<file path="config.mk">
export PLATFORM = asap7
export DESIGN_NAME = carpma_denetleyici
export DESIGN_NICKNAME = d
export VERILOG_FILES = /design/src/rtl/carpma_denetleyici.sv
export SDC_FILE = /design/constraint.sdc
export NUM_CORES = 1
export LEC_CHECK = 0
export BUFFER_PORTS_ARGS = -buffer_cell BUFx2_ASAP7_75t_R
export CORE_AREA = 1 1 14.4 14.6
export CORNER = TC
export CTS_BUF_LIST = BUFx8_ASAP7_75t_R
export DETAILED_ROUTE_END_ITERATION = 16
export DIE_AREA = 0 0 15.4 15.6
export GPL_TIMING_DRIVEN = 0
export PLACE_DENSITY = 0.77
export SLEW_MARGIN = 20
export SYNTH_ARGS = -nofsm -noshare
export SYNTH_HDL_FRONTEND = slang
export SYNTH_SLANG_ARGS = --single-unit
</file>
<file path="constraint.sdc">
# times in ps, capacitances in fF
create_clock -name clk -period 423 [get_ports clk]
set_input_delay 21.15 -clock clk [delete_from_list [all_inputs] [get_ports clk]]
set_output_delay 21.15 -clock clk [all_outputs]
set_load 1 [all_outputs]
</file>
<file path="src/rtl/carpma_denetleyici.sv">
// rtl/carpma_denetleyici.sv - sequencer between a request port and a multi-cycle 32x32 multiplier
// Optional last-product cache enabled by defining CARPMA_ONBELLEK_EN.
module carpma_denetleyici #(
    parameter int BEKLEME_SINIRI = 24
) (
    input  logic        clk,
    input  logic        rst_g,
    input  logic        istek_gecerli,
    output logic        hazir,
    input  logic [1:0]  islem,
    input  logic [31:0] rs1,
    input  logic [31:0] rs2,
    output logic        sonuc_gecerli,
    input  logic        sonuc_hazir,
    output logic [31:0] sonuc,
    output logic        hata,
    output logic [31:0] carpici_a,
    output logic [31:0] carpici_b,
    output logic        carpici_a_isaretli,
    output logic        carpici_b_isaretli,
    output logic        carpici_istek,
    input  logic [63:0] carpici_sonuc,
    input  logic        carpici_bitti
);

    localparam int SW = $clog2(BEKLEME_SINIRI + 1);
    localparam logic [SW-1:0] SAYAC_SON = SW'(BEKLEME_SINIRI - 1);

    typedef enum logic [1:0] {BOS, ISTEK, BEKLE, SONUC} durum_t;

    durum_t      durum;
    logic [SW-1:0] sayac;
    logic [1:0]  islem_r;
    logic        a_isaretli;
    logic        b_isaretli;
    logic        onb_isabet;
    logic [31:0] onb_sonuc;

    always_comb begin
        a_isaretli = (islem == 2'b01) || (islem == 2'b10);
        b_isaretli = (islem == 2'b01);
    end

`ifdef CARPMA_ONBELLEK_EN
    logic        onb_gecerli;
    logic [31:0] onb_rs1;
    logic [31:0] onb_rs2;
    logic        onb_as;
    logic        onb_bs;
    logic [63:0] onb_carpim;

    // The low half does not depend on signedness, so MUL only needs matching operands.
    always_comb begin
        onb_isabet = onb_gecerli && (rs1 == onb_rs1) && (rs2 == onb_rs2) &&
                     ((islem == 2'b00) || ((a_isaretli == onb_as) && (b_isaretli == onb_bs)));
        onb_sonuc  = (islem == 2'b00) ? onb_carpim[31:0] : onb_carpim[63:32];
    end
`else
    always_comb begin
        onb_isabet = 1'b0;
        onb_sonuc  = 32'b0;
    end
`endif

    always_ff @(posedge clk or posedge rst_g) begin
        if (rst_g) begin
            durum              <= BOS;
            hazir              <= 1'b1;
            sonuc_gecerli      <= 1'b0;
            sonuc              <= 32'b0;
            hata               <= 1'b0;
            carpici_istek      <= 1'b0;
            carpici_a          <= 32'b0;
            carpici_b          <= 32'b0;
            carpici_a_isaretli <= 1'b0;
            carpici_b_isaretli <= 1'b0;
            sayac              <= '0;
            islem_r            <= 2'b00;
`ifdef CARPMA_ONBELLEK_EN
            onb_gecerli        <= 1'b0;
            onb_rs1            <= 32'b0;
            onb_rs2            <= 32'b0;
            onb_as             <= 1'b0;
            onb_bs             <= 1'b0;
            onb_carpim         <= 64'b0;
`endif
        end else begin
            carpici_istek <= 1'b0;
            case (durum)
                BOS: begin
                    if (istek_gecerli) begin
                        carpici_a          <= rs1;
                        carpici_b          <= rs2;
                        carpici_a_isaretli <= a_isaretli;
                        carpici_b_isaretli <= b_isaretli;
                        islem_r            <= islem;
                        hazir              <= 1'b0;
                        if (onb_isabet) begin
                            durum         <= SONUC;
                            sonuc         <= onb_sonuc;
                            hata          <= 1'b0;
                            sonuc_gecerli <= 1'b1;
                        end else begin
                            durum         <= ISTEK;
                            carpici_istek <= 1'b1;
                        end
                    end
                end
                ISTEK: begin
                    durum <= BEKLE;
                    sayac <= '0;
                end
                BEKLE: begin
                    // A done pulse on the limit cycle still delivers the real product.
                    if (carpici_bitti) begin
                        durum         <= SONUC;
                        sonuc         <= (islem_r == 2'b00) ? carpici_sonuc[31:0] : carpici_sonuc[63:32];
                        hata          <= 1'b0;
                        sonuc_gecerli <= 1'b1;
`ifdef CARPMA_ONBELLEK_EN
                        onb_gecerli   <= 1'b1;
                        onb_rs1       <= carpici_a;
                        onb_rs2       <= carpici_b;
                        onb_as        <= carpici_a_isaretli;
                        onb_bs        <= carpici_b_isaretli;
                        onb_carpim    <= carpici_sonuc;
`endif
                    end else if (sayac == SAYAC_SON) begin
                        durum         <= SONUC;
                        sonuc         <= 32'b0;
                        hata          <= 1'b1;
                        sonuc_gecerli <= 1'b1;
`ifdef CARPMA_ONBELLEK_EN
                        onb_gecerli   <= 1'b0;
`endif
                    end else begin
                        sayac <= sayac + 1'b1;
                    end
                end
                SONUC: begin
                    if (sonuc_hazir) begin
                        durum         <= BOS;
                        sonuc_gecerli <= 1'b0;
                        hata          <= 1'b0;
                        hazir         <= 1'b1;
                    end
                end
                default: durum <= BOS;
            endcase
        end
    end

endmodule

</file>
# Word level (Yosys, flattened, before mapping)
# Index checks and enable logic that the tools add are counted.
[classes] addsub=1 n_mux=22 n_reduce_logical=13 eq_ne=11
[ops] op="2-to-1 mux 32 bit" n=3
[ops] op="AND reduction 3 bit" n=4
[ops] op="2-to-1 mux 5 bit" n=2
[ops] op="one-hot mux 5 bit (2 select lines)" n=1
[ops] op="2-to-1 mux 1 bit" n=8
[ops] op="2-to-1 mux 2 bit" n=4
[ops] op="inequality test 2 bit (second input constant)" n=4
[ops] op="one-hot mux 2 bit (4 select lines)" n=1
[ops] op="nonzero test 2 bit" n=4
[ops] op="equality test 2 bit (second input constant)" n=3
[ops] op="one-hot mux 1 bit (2 select lines)" n=3
[ops] op="adder 5 x 1 -> 5 bit (second input constant)" n=1
[ops] op="equality test 5 bit (second input constant)" n=1
[ops] op="equality test 2 x 1 -> 1 bit (second input constant)" n=2
[ops] op="zero test 2 bit" n=2
[ops] op="AND reduction 2 bit" n=2
[ops] op="inequality test 3 bit (second input constant)" n=1
[ops] op="logical OR 1 bit" n=1
[totals] out_inout_bits=102 input_bits=135 ff_bits=111

# Depth between registers and ports, before layout
# Gate-level depths: netlist of the first run.
[depth] depth_word=4 depth_mapped=7

# Worst setup path after synthesis of the first run
# No wires, ideal clock.
[synth_timing] path_kind="flip-flop to flip-flop" from="register durum[1]" to="register sonuc[10]" arrival_ps=226.0 setup_time_ps=26.9 n_path_buf=3 path_stages_with_launch=8 path_slack_ps=170.1 path_cell_list="DFFASRHQNx1 > BUFx3 > INVx3 > AND3x1 > BUFx3 > BUFx2 > NAND2x1 > OAI21x1"
[synth_via] elab_chain_len=2
[synth_rtl] item="start, declared" line_no="31" source="durum_t durum;"
[synth_rtl] item="start signal, assigned" line_no="67" source="durum <= BOS;"
[synth_rtl] item="start signal, assigned" line_no="99" source="durum <= SONUC;"
[synth_rtl] item="start signal, assigned" line_no="104" source="durum <= ISTEK;"
[synth_rtl] item="equality test 2 bit" line_no="89" source="case (durum)"
[synth_rtl] item="AND reduction 2 bit (no line)"
[synth_rtl] item="end signal, assigned" line_no="100" source="sonuc <= onb_sonuc;"
[synth_rtl] item="end signal, assigned" line_no="117" source="sonuc <= (islem_r == 2'b00) ? carpici_sonuc[31:0] : carpici_sonuc[63:32];"
[synth_rtl] item="end, declared" line_no="15" source="output logic [31:0] sonuc,"
# No other way between the ends.
# A chain may end at the register's enable or synchronous reset.

# Worst setup path in the final report of the first run
[layout_timing] from="register durum[1]" to="register sonuc[21]"
# The elaborated chain is that of the path after synthesis.

==> metrics.md, run 1 <==
| Metric | Value |
|---|---|
| Flops & latches, synth | `111` |
| TritonCTS Buffers | `9` |
| GRT Residual Overflow | `0` |
| Max-cap violations | `0` |
| Port Buffer Count | `235` |
| RR Startpoint | `durum[1]$_DFFE_PP0P_` |
| Core Region | `180.1 um^2` |
| M3 wire len | `833 um` |
| Setup Fix Bufs, Post-CTS | `0` |
| Worst min-delay path class | `input pin to flop` |
| Die Span Y | `15.60 um` |
| WP data required | `460 ps` |
| Final Hold Vio Count | `0` |
| Minimum clock period | `269.5 ps` |
| Vias in the first global route | `6,072` |
| Startpoint Class | `flop` |
| Drt wl/cell | `1.733 um` |
| Combinational family with the most area after synthesis | `compound AO/OA/AOI/OAI gates` |
| Fmax | `3.710 GHz` |
| Final setup violation count | `0` |
| Number of sinks on the clock net | `111` |
| DR pass1 iterations | `4` |
| WL M2 | `640 um` |
| Hold Startpoint | `carpici_sonuc[39]` |
| Synthesized instance count | `578` |
| RSZ-0062 raised after global routing | `false` |
| Die area | `240.2 um^2` |
| WS Path Type | `flop to flop` |
| Compound-gate portion of the synthesized area | `19.24%` |
| Syn avg cell area | `0.1393 um^2` |
| Critical Path Fanout Max | `10` |
| Arr. time, crit path | `307 ps` |
| Num ports | `237` |
| M4 wire length | `187 um` |
| Tcrit/Tclk final | `63.71%` |
| Total Power | `1.552 mW` |
| Gpl congestion | `0.5751` |
| Die Span X | `15.40 um` |
| GRT Util Overall | `9.162%` |
| Status | `finished clean` |
| Synth warn | `1` |
| Relative slew slack | `66.62%` |
| Nets@finish | `1,093` |
| CTS tree | `done` |
| Critical path origin | `durum[1]$_DFFE_PP0P_` |
| Detailed Route Iter0 Violations | `149` |
| Post_cts resized | `0` |
| Share of layout cells above drive strength 1 | `41.54%` |
| Clock latency at the later pin of the worst-skew pair | `56 ps` |
| Adder-cell area share of the yosys netlist | `0%` |
| Clk buf depth | `2` |
| Max IR drop VDD | `4.507 mV` |
| FF-to-FF path depth | `7` |
| Pin count of the biggest net entering global routing | `46` |
| Hold path depth | `4` |
| Area grow syn2layout | `37.68%` |
| Setup WS post-layout | `153.5 ps` |
| Asr flop ratio synth | `100.0%` |
| Setup Skew | `3.723 ps` |
| Antenna diode count | `0` |
| First-pass GRT wire length | `2.884 mm` |
| Post-synthesis simple-gate area fraction | `17.73%` |
| Worst-Margin Slew | `106.8 ps` |
| Vias | `6,548` |
| Starting density of the core | `44.70%` |
| H-tree depth | `3` |
| Reg clk slew, reported paths | `21 ps` |
| Pleak | `77.46 nW` |
| Most used DFF post-synth | `DFFASRHQNx1` |
| # rows | `50` |
| Routed Antenna Nets | `0` |
| Post-synthesis cell type count | `26` |
| DRT Wirelength | `1.842 mm` |
| Sequential area share after synthesis | `52.27%` |
| Pins over their slew limit | `0` |
| Post-DR vias/cell | `6.160` |
| Setup TNS | `0 ps` |
| XOR/XNOR share of the synthesized area | `0.1992%` |
| # DRC | `0` |
| CP Capture Type | `flop` |
| P per Cell Area | `14,000 nW/um^2` |
| Post-DP HPWL | `1.447 mm` |
| CTS root buffer | `BUFx8` |
| Post-Synthesis Cell Area | `80.50 um^2` |
| Worst slack at placement | `151.3 ps` |
==> critical path, stage by stage, from the launching register on <==
cell and delay, ps:
DFFASRHQNx1 65, BUFx3 36, INVx3 25, AND3x1 30
BUFx3 22, BUFx2 41, NAND2x1 17, OAI21x1 10
==> synth_stat cells, types with 2 or more instances <==
| cell type | n | share of area (%) |
|---|---|---|
| AND3x1 | 37 | 4.0 |
| AO21x1 | 36 | 3.9 |
| AO32x1 | 3 | 0.43 |
| AOI22x1 | 2 | 0.36 |
| BUFx2 | 33 | 3.0 |
| BUFx3 | 6 | 0.65 |
| BUFx6f | 4 | 0.72 |
| DFFASRHQNx1 | 111 | 52 |
| INVx1 | 110 | 6.0 |
| NAND2x1 | 41 | 4.5 |
| OA21x2 | 70 | 8.9 |
| OAI21x1 | 38 | 5.5 |
| OR2x2 | 5 | 0.54 |
| OR3x1 | 69 | 7.5 |
| OR4x1 | 2 | 0.25 |
==> layout by cell type, fill, tap and decap left out, drive strengths merged, types with 2 or more instances in the layout <==
cell type and count:
BUF 312, INV 115, DFFASRHQN 111, TIEHI 111
OA21 70, OR3 69, NAND2 42, OAI21 38
AND3 37, AO21 36, OR2 6, AO32 3
OR4 3, CKINVDC 3, AOI22 2
==> area by class of cell <==
type / instances / area (um^2)
Clock inverter: 6 / 1.312
Fill cell: 984 / 69.24
Inverter: 112 / 4.986
Clock buffer: 10 / 1.750
Tie cell: 111 / 4.855
Buffer: 43 / 3.514
Sequential cell: 111 / 42.08
Tap cell: 100 / 2.916
Timing Repair Buffer: 259 / 19.49
Multi-Input combinational cell: 311 / 29.92
==> per-stage QoR <==
stage,instance area [um^2],hold WS (ps),std cells,utilization (%)
final,110.8,1.651,1063,61.55
after global routing,110.8,0.04722,1063,61.55
after CTS,109.9,0.01577,1051,61.06
after detailed placement,106.2,44.80,1025,58.96
after global placement,105.4,53.42,1023,58.52
after floorplan,85.32,29.72,688,-
==> sequential cells by signal, summed over array words and instances (netlist names) <==
register            flops
sayac                   5
hata                    1
carpici_b_isaretli      1
carpici_b              32
sonuc                  32
carpici_a_isaretli      1
carpici_a              32
carpici_istek           1
durum                   2
sonuc_gecerli           1
hazir                   1
islem_r                 2
==> logic make-up after synthesis <==
| group | Yosys count |
|---|---|
| DFF | 111 |
| xor gates and xnor gates | 1 |
| AOI/OAI and AO/OA | 150 |
| and+or+nand+nor | 160 |
| other | 1 |
| buffers and inverters | 155 |
==> routing by layer <==
| layer | share of wire (%) | up-vias | track usage [%] |
|---|---|---|---|
| M1 | - | 2507 | - |
| M2 | 35 | 3383 | 20.10 |
| M3 | 45 | 485 | 16.94 |
| M4 | 10 | 173 | 2.914 |
| M5 | 9.8 | 0 | 5.580 |
| M6 | 0 | 0 | 0 |
| M7 | 0 | - | 0 |
==> timing repair <==
action / CTS / global route
setup endpoints to repair: 0 / 0
hold buffers: 10 / 12
endpoints found under the hold margin: 44 / 12
==> final timing paths <==
path,end,slack (ps)
setup / recovery,sonuc[21]$_DFFE_PP0P_,153
hold / removal,sonuc[7]$_DFFE_PP0P_,2
setup reg to reg,sonuc[21]$_DFFE_PP0P_,153
hold reg to reg,sonuc[4]$_DFFE_PP0P_,55
max in group asynchronous,hazir$_DFFE_PP1P_,314
min in group asynchronous,carpici_b[0]$_DFFE_PP0P_,10
==> report_power, final <==
group	switching (mW)	total, mW	internal [mW]
registers	0.0702	0.596	0.526
clock network	0.117	0.209	0.0918
logic	0.369	0.747	0.378
Power figures use the tool's default switching activity.
==> run 2, diff against run 1 <==
==> constraint.sdc (replaced) <==
# times in ps, capacitances in fF
create_clock -name clk -period 240 [get_ports clk]
set_input_delay 12 -clock clk [delete_from_list [all_inputs] [get_ports clk]]
set_output_delay 12 -clock clk [all_outputs]
set_load 1 [all_outputs]
==> run 2 against run 1 <==
Effect of this change: sequential power is 76% higher; worst setup slack worse by 150 ps; wire length is 7.1% higher; critical endpoint is now carpici_a[1]$_DFFE_PP0P_; critical path type unchanged.
==> metrics.md, run 2 (synthesis results as in run 1) <==
| Metric | Value |
|---|---|
| WP data required | `281 ps (-179 ps)` |
| P per Cell Area | `23,750 nW/um^2 (+70%)` |
| Nets@finish | `1,184 (+8.3%)` |
| Crit path cell chain | `NAND2x1, BUFx2, BUFx2, OR3x1, OA21x2` |
| WS Path Type | `flop to flop` |
| # DRC | `0 (unchanged)` |
| Area grow syn2layout | `46.86%` |
| Worst min-delay path class | `input pin to flop` |
| First-pass GRT wire length | `3.135 mm (+8.7%)` |
| Starting density of the core | `44.70% (unchanged)` |
| Pin count of the biggest net entering global routing | `46 (unchanged)` |
| RSZ-0062 raised after global routing | `true` |
| Clk pwr share | `13.1% (-0.4 points)` |
| Critical path's most frequent cell | `BUFx2` |
| Vias | `7,059 (+7.8%)` |
| Commonest non-fill, non-tap cells in the layout | `BUFx2 (371), DFFASRHQNx1 (111), TIEHIx1 (111), INVx1 (109), OA21x2 (70)` |
| Max-cap violations | `0 (unchanged)` |
| Pleak | `85.80 nW (+11%)` |
| Final setup violation count | `0 (unchanged)` |
| # rows | `50 (unchanged)` |
| DR pass1 iterations | `3 (-1)` |
| Crit-path max cell delay | `69 ps (+4 ps)` |
| TritonCTS Buffers | `9 (unchanged)` |
| Tcrit/Tclk final | `97.91% (+34 points)` |
| Fmax | `4.256 GHz (+15%)` |
| H-tree depth | `3 (unchanged)` |
| Register area | `42.08 um^2 (unchanged)` |
| Final Hold Vio Count | `0 (unchanged)` |
| Minimum clock period | `235.0 ps (-34.54 ps)` |
| Pins over their slew limit | `0 (unchanged)` |
| GRT Util Overall | `9.887% (+0.72 points)` |
| Core Region | `180.1 um^2 (unchanged)` |
| Startpoint Class | `flop` |
| GRT Residual Overflow | `0 (unchanged)` |
| Seq pwr share | `37.3% (-1.1 points)` |
| Die area | `240.2 um^2 (unchanged)` |
| Critical Path Fanout Max | `10 (unchanged)` |
| Hold path depth | `5 (+1)` |
| Drt wl/cell | `1.710 um (-1.3%)` |
| NetSw | `1.011 mW (+82%)` |
| Largest registers | `carpici_a: 32 flops, carpici_b: 32 flops, sonuc: 32 flops` |
| Logic pwr share | `49.6% (+1.5 points)` |
| Reg clk slew, reported paths | `23 ps (about the same)` |
| Gpl congestion | `0.5731 (-0.35%)` |
| Routed Antenna Nets | `0 (unchanged)` |
| CTS tree | `done` |
| FILL cells | `924 (-6.1%)` |
| Worst-Margin Slew | `102.4 ps (-4.417 ps)` |
| Slowest stage cell on the critical path | `DFFASRHQNx1` |
| Die Span Y | `15.60 um (unchanged)` |
| Relative slew slack | `68.00% (+1.4 points)` |
| Number of sinks on the clock net | `111 (unchanged)` |
| Arr. time, crit path | `276 ps (-30 ps)` |
| Vias in the first global route | `6,729 (+11%)` |
| FF-to-FF path depth | `5 (-2)` |
| Post-DP HPWL | `1.450 mm (+0.20%)` |
| Num ports | `237 (unchanged)` |
| Multi-input gate area | `29.92 um^2 (unchanged)` |
| Detailed Route Iter0 Violations | `111 (-26%)` |
| Commonest non-fill, non-tap cell in the layout | `BUFx2` |
| Status | `finished clean` |
| Antenna diode count | `0 (unchanged)` |
| Die Span X | `15.40 um (unchanged)` |
| CP Capture Type | `flop` |
| DRT Wirelength | `1.973 mm (+7.1%)` |
| Min Hold Slack | `2.472 ps (+0.8216 ps)` |
| CTS root buffer | `BUFx8` |
| Internal power | `1.796 mW (+80%)` |
| Setup Skew | `4.461 ps (+0.7373 ps)` |
| Clock latency at the later pin of the worst-skew pair | `57 ps (about the same)` |
| Share of layout cells above drive strength 1 | `46.58% (+5.0 points)` |
| Clk buf depth | `2 (unchanged)` |
| Switching Share | `36.01% (+0.15 points)` |
| Port Buffer Count | `235 (unchanged)` |
| Max IR drop VDD | `8.593 mV (+91%)` |
| Post-DR vias/cell | `6.117 (-0.70%)` |
| Setup TNS | `0 ps (unchanged)` |
-- run 2: changes by cell type in the layout (fill, tap and decap cells not counted), sizes merged --
cell	before	now
BUF	312	402
INV	115	116
-- run 2: path summary, 6_finish.rpt --
check / startpoint / to / slack, ps
min: carpici_sonuc[12] / sonuc[12]$_DFFE_PP0P_ / 2
min reg2reg: sonuc[18]$_DFFE_PP0P_ / sonuc[18]$_DFFE_PP0P_ / 55
max: durum[1]$_DFFE_PP0P_ / carpici_a[1]$_DFFE_PP0P_ / 5
max in group asynchronous: rst_g / hazir$_DFFE_PP1P_ / 85
min in group asynchronous: rst_g / carpici_a[26]$_DFFE_PP0P_ / 15
max reg2reg: durum[1]$_DFFE_PP0P_ / carpici_a[1]$_DFFE_PP0P_ / 5
-- run 2: cell type report --
type / count / share of cell area (%)
Sequential cell: 111 / 35.59
Multi-Input combinational cell: 311 / 25.31
Timing Repair Buffer: 351 / 22.29
Inverter: 112 / 4.243
Tie cell: 111 / 4.107
Buffer: 42 / 3.453
Tap cell: 100 / 2.467
Clock buffer: 9 / 1.332
Clock inverter: 7 / 1.209
-- run 2: power by group through the flow --
| stage | clock, mW | sequential, mW | combinational [mW] |
|---|---|---|---|
| after floorplan | 0 | 1.05 | 0.904 |
| after global placement | 0 | 1.07 | 1.31 |
| after detailed placement | 0 | 1.07 | 1.31 |
| after CTS | 0.373 | 1.05 | 1.38 |
| after global routing | 0.389 | 1.06 | 1.46 |
| final | 0.368 | 1.05 | 1.39 |
-- run 2: per-stage QoR --
| stage | util, % | setup WS (ps) | cell area [um^2] | power (mW) | std cells |
|---|---|---|---|---|---|
| floorplan | - | -0.6445 | 85.41 | 1.959 | 688 |
| finish | 65.65 | 5.022 | 118.2 | 2.808 | 1154 |
| global route | 65.65 | -2.508 | 118.2 | 2.915 | 1154 |
| detailed placement | 59.00 | -22.10 | 106.2 | 2.383 | 1025 |
| CTS | 65.49 | 0.04799 | 117.9 | 2.805 | 1154 |
| global placement | 58.57 | -64.55 | 105.5 | 2.371 | 1023 |
-- run 2: layer usage --
metal,track usage [%],routed length (um),up-vias
M7,0,0,-
M6,0,0,0
M5,4.715,147,2
M4,3.349,212,155
M3,19.69,946,521
M2,20.96,665,3692
M1,-,-,2689
-- run 2: repair_timing --
item,4_1_cts,5_1_grt
endpoints found under the setup margin,52,84
pin swaps,1,0
setup buffers,6,0
endpoints found under the hold margin,137,1
resized for setup,11,8
hold buffers,107,1
-- run 2: worst max-delay path, delay by kind of cell (launching register included) --
kind                   cells  cell delay (ps)
flip-flops                 1               69
AND/OR/NAND/NOR            2               49
buffers and inverters      2               76
AO/OA/AOI/OAI              1               21
==> run 3, diff against run 2 <==
==> constraint.sdc (replaced) <==
# times in ps, capacitances in fF
create_clock -name clk -period 205 [get_ports clk]
set_input_delay 10.25 -clock clk [delete_from_list [all_inputs] [get_ports clk]]
set_output_delay 10.25 -clock clk [all_outputs]
set_load 1 [all_outputs]
==> run 3 against run 2 <==
Effect of this change: the run now ends with negative setup slack unresolved; via count increased by 4.3%; register-to-register slack lost 28 ps; critical path depth is the same; critical endpoint is now sayac[4]$_DFFE_PP0P_; largest cell class unchanged; largest power group unchanged.
==> metrics.md, run 3 (synthesis results as in run 1) <==
| Metric | Value |
|---|---|
| Clk pwr share | `11.1% (-2.0 points)` |
| Post-DR vias/cell | `6.202 (+1.4%)` |
| Status | `complete, but fails checks` |
| Antenna diode count | `0 (unchanged)` |
| Pin count of the biggest net entering global routing | `50 (+8.7%)` |
| P per Cell Area | `28,180 nW/um^2 (+19%)` |
| Max-cap violations | `0 (unchanged)` |
| Startpoint Class | `flop` |
| Reg clk slew, reported paths | `21 ps (-2 ps)` |
| Starting density of the core | `44.70% (unchanged)` |
| Number of sinks on the clock net | `111 (unchanged)` |
| GRT Util Overall | `10.98% (+1.1 points)` |
| Die Span Y | `15.60 um (unchanged)` |
| DR pass1 iterations | `4 (+1)` |
| Clock latency at the later pin of the worst-skew pair | `56 ps (about the same)` |
| Max IR drop VDD | `8.805 mV (+2.5%)` |
| WP data required | `246 ps (-35 ps)` |
| Area grow syn2layout | `55.30%` |
| FILL cells | `858 (-7.1%)` |
| NetSw | `1.235 mW (+22%)` |
| Final setup violation count | `105 (+105)` |
| Vias in the first global route | `6,801 (+1.1%)` |
| Commonest non-fill, non-tap cells in the layout | `BUFx2 (360), DFFASRHQNx1 (111), TIEHIx1 (111), INVx1 (110), OA21x2 (70)` |
| Minimum clock period | `227.8 ps (-7.200 ps)` |
| Final Hold Vio Count | `0 (unchanged)` |
| Detailed Route Iter0 Violations | `139 (+25%)` |
| Arr. time, crit path | `269 ps (-8 ps)` |
| Clk buf depth | `2 (unchanged)` |
| Slowest stage cell on the critical path | `DFFASRHQNx1` |
| Logic pwr share | `54.2% (+4.6 points)` |
| H-tree depth | `3 (unchanged)` |
| Worst-Margin Slew | `88.25 ps (-14.14 ps)` |
| Routed Antenna Nets | `0 (unchanged)` |
| Commonest non-fill, non-tap cell in the layout | `BUFx2` |
| Setup WS post-layout | `-22.78 ps (-27.80 ps)` |
| Cells after DPL | `1,025 (unchanged)` |
| Setup Skew | `4.456 ps (-0.004810 ps)` |
| Final Cell Area | `125.0 um^2 (+5.7%)` |
| # DRC | `0 (unchanged)` |
| Placed cell areas | `107.3 um^2 (+0.96%)` |
| DRT Wirelength | `2.219 mm (+12%)` |
| Critical Path Fanout Max | `4 (-6)` |
| Core Region | `180.1 um^2 (unchanged)` |
| First-pass GRT wire length | `3.459 mm (+10%)` |
| Share of layout cells above drive strength 1 | `48.21% (+1.6 points)` |
| Port Buffer Count | `235 (unchanged)` |
| CP Capture Type | `flop` |
| CTS root buffer | `BUFx8` |
| Drt wl/cell | `1.869 um (+9.3%)` |
| Relative slew slack | `72.42% (+4.4 points)` |
| Pleak | `102.3 nW (+19%)` |
| Seq pwr share | `34.8% (-2.5 points)` |
| Pins over their slew limit | `0 (unchanged)` |
| Die Span X | `15.40 um (unchanged)` |
| Crit-path max cell delay | `66 ps (-3 ps)` |
| TritonCTS Buffers | `9 (unchanged)` |
| CTS tree | `done` |
| Final Util | `69.43% (+3.8 points)` |
| Crit path cell chain | `BUFx3, OR5x1, OR3x1, OAI21x1, AO32x1` |
| Switching Share | `35.06% (-0.96 points)` |
| GRT Residual Overflow | `0 (unchanged)` |
| WS Path Type | `flop to flop` |
| Post-route insts no fill | `1,187 (+2.9%)` |
| Failing checks | `negative setup slack` |
| Tcrit/Tclk final | `111.1% (+13 points)` |
| Worst min-delay path class | `input pin to flop` |
| RSZ-0062 raised after global routing | `true` |
| Post-DP HPWL | `1.500 mm (+3.5%)` |
| Largest registers | `carpici_a: 32 flops, carpici_b: 32 flops, sonuc: 32 flops` |
| Internal power | `2.287 mW (+27%)` |
| Gpl congestion | `0.5744 (+0.23%)` |
| Die area | `240.2 um^2 (unchanged)` |
| Nets@finish | `1,217 (+2.8%)` |
| Total Power | `3.522 mW (+25%)` |
| # rows | `50 (unchanged)` |
| Vias | `7,362 (+4.3%)` |
| Num ports | `237 (unchanged)` |
| Fmax | `4.390 GHz (+3.2%)` |
==> run 3: cell types whose count changed in the layout (fill, tap and decap cells not counted), sizes merged <==
cell     before  now
CKINVDC       3    1
BUF         402  435
INV         116  118
==> run 3: worst paths after layout <==
kind / startpoint / depth (start not counted) / slack (ps) / end
max: sayac[2]$_DFFE_PP0P_ / 5 / -23 / sayac[4]$_DFFE_PP0P_
min: carpici_sonuc[20] / 5 / 4 / sonuc[20]$_DFFE_PP0P_
max reg2reg: sayac[2]$_DFFE_PP0P_ / 5 / -23 / sayac[4]$_DFFE_PP0P_
min reg2reg: sonuc[31]$_DFFE_PP0P_ / 1 / 56 / sonuc[31]$_DFFE_PP0P_
max in group asynchronous: rst_g / 6 / 123 / hazir$_DFFE_PP1P_
min in group asynchronous: rst_g / 5 / 8 / sonuc[5]$_DFFE_PP0P_
==> run 3: final cells by class <==
type	count	area (um^2)	area share (%)
plain buffers	41	6.328	5.062
clock buffers	9	1.575	1.260
clock inverters	7	0.7873	0.6298
inverters	112	5.118	4.094
multi-input cells	311	30.06	24.05
flip-flops and latches	111	42.08	33.66
well taps	100	2.916	2.333
tie cells	111	4.855	3.884
repair buffers	385	31.29	25.03
==> run 3: routing by layer <==
layer | wire [um] | global-route usage [%] | part of all wire (%)
M6 | 0 | 0 | 0
M7 | 0 | 0 | 0
M5 | 87 | 3.121 | 3.9
M4 | 353 | 5.603 | 16
M3 | 997 | 20.50 | 45
M2 | 781 | 25.07 | 35
==> run 3: per-stage QoR <==
step                      setup WS, ps  hold slack (ps)  setup TNS (ps)
after detailed placement        -54.19            26.82           -2714
after global placement          -91.99            44.20           -3527
after floorplan                 -33.41            18.82           -1202
after global routing            -26.36            2.269           -2411
after CTS                       -31.80            2.216           -2197
final                           -22.78            4.317           -1830
==> run 3: power groups by stage <==
stage | sequential [mW] | combinational, mW | clock, mW
4_1_cts | 1.23 | 1.85 | 0.395
3_5_place_dp | 1.25 | 1.58 | 0
2_1_floorplan | 1.23 | 1.09 | 0
3_3_place_gp | 1.25 | 1.57 | 0
5_1_grt | 1.24 | 1.99 | 0.414
6_report | 1.22 | 1.91 | 0.391
==> run 3: repair_timing <==
item | in CTS | in global routing
cloned | 10 | 4
gates resized for setup | 70 | 19
setup endpoints to repair | 105 | 110
pin swaps | 54 | 15
hold buffers | 109 | 0
setup buffers | 17 | 8
endpoints found under the hold margin | 123 | 0
==> run 3: worst max-delay path: cells and delay by family (launching register included) <==
family,cells,cell delay [ps]
AOI/OAI and AO/OA,2,35
buffers and inverters,1,29
DFF,1,66
and+or+nand+nor,2,82
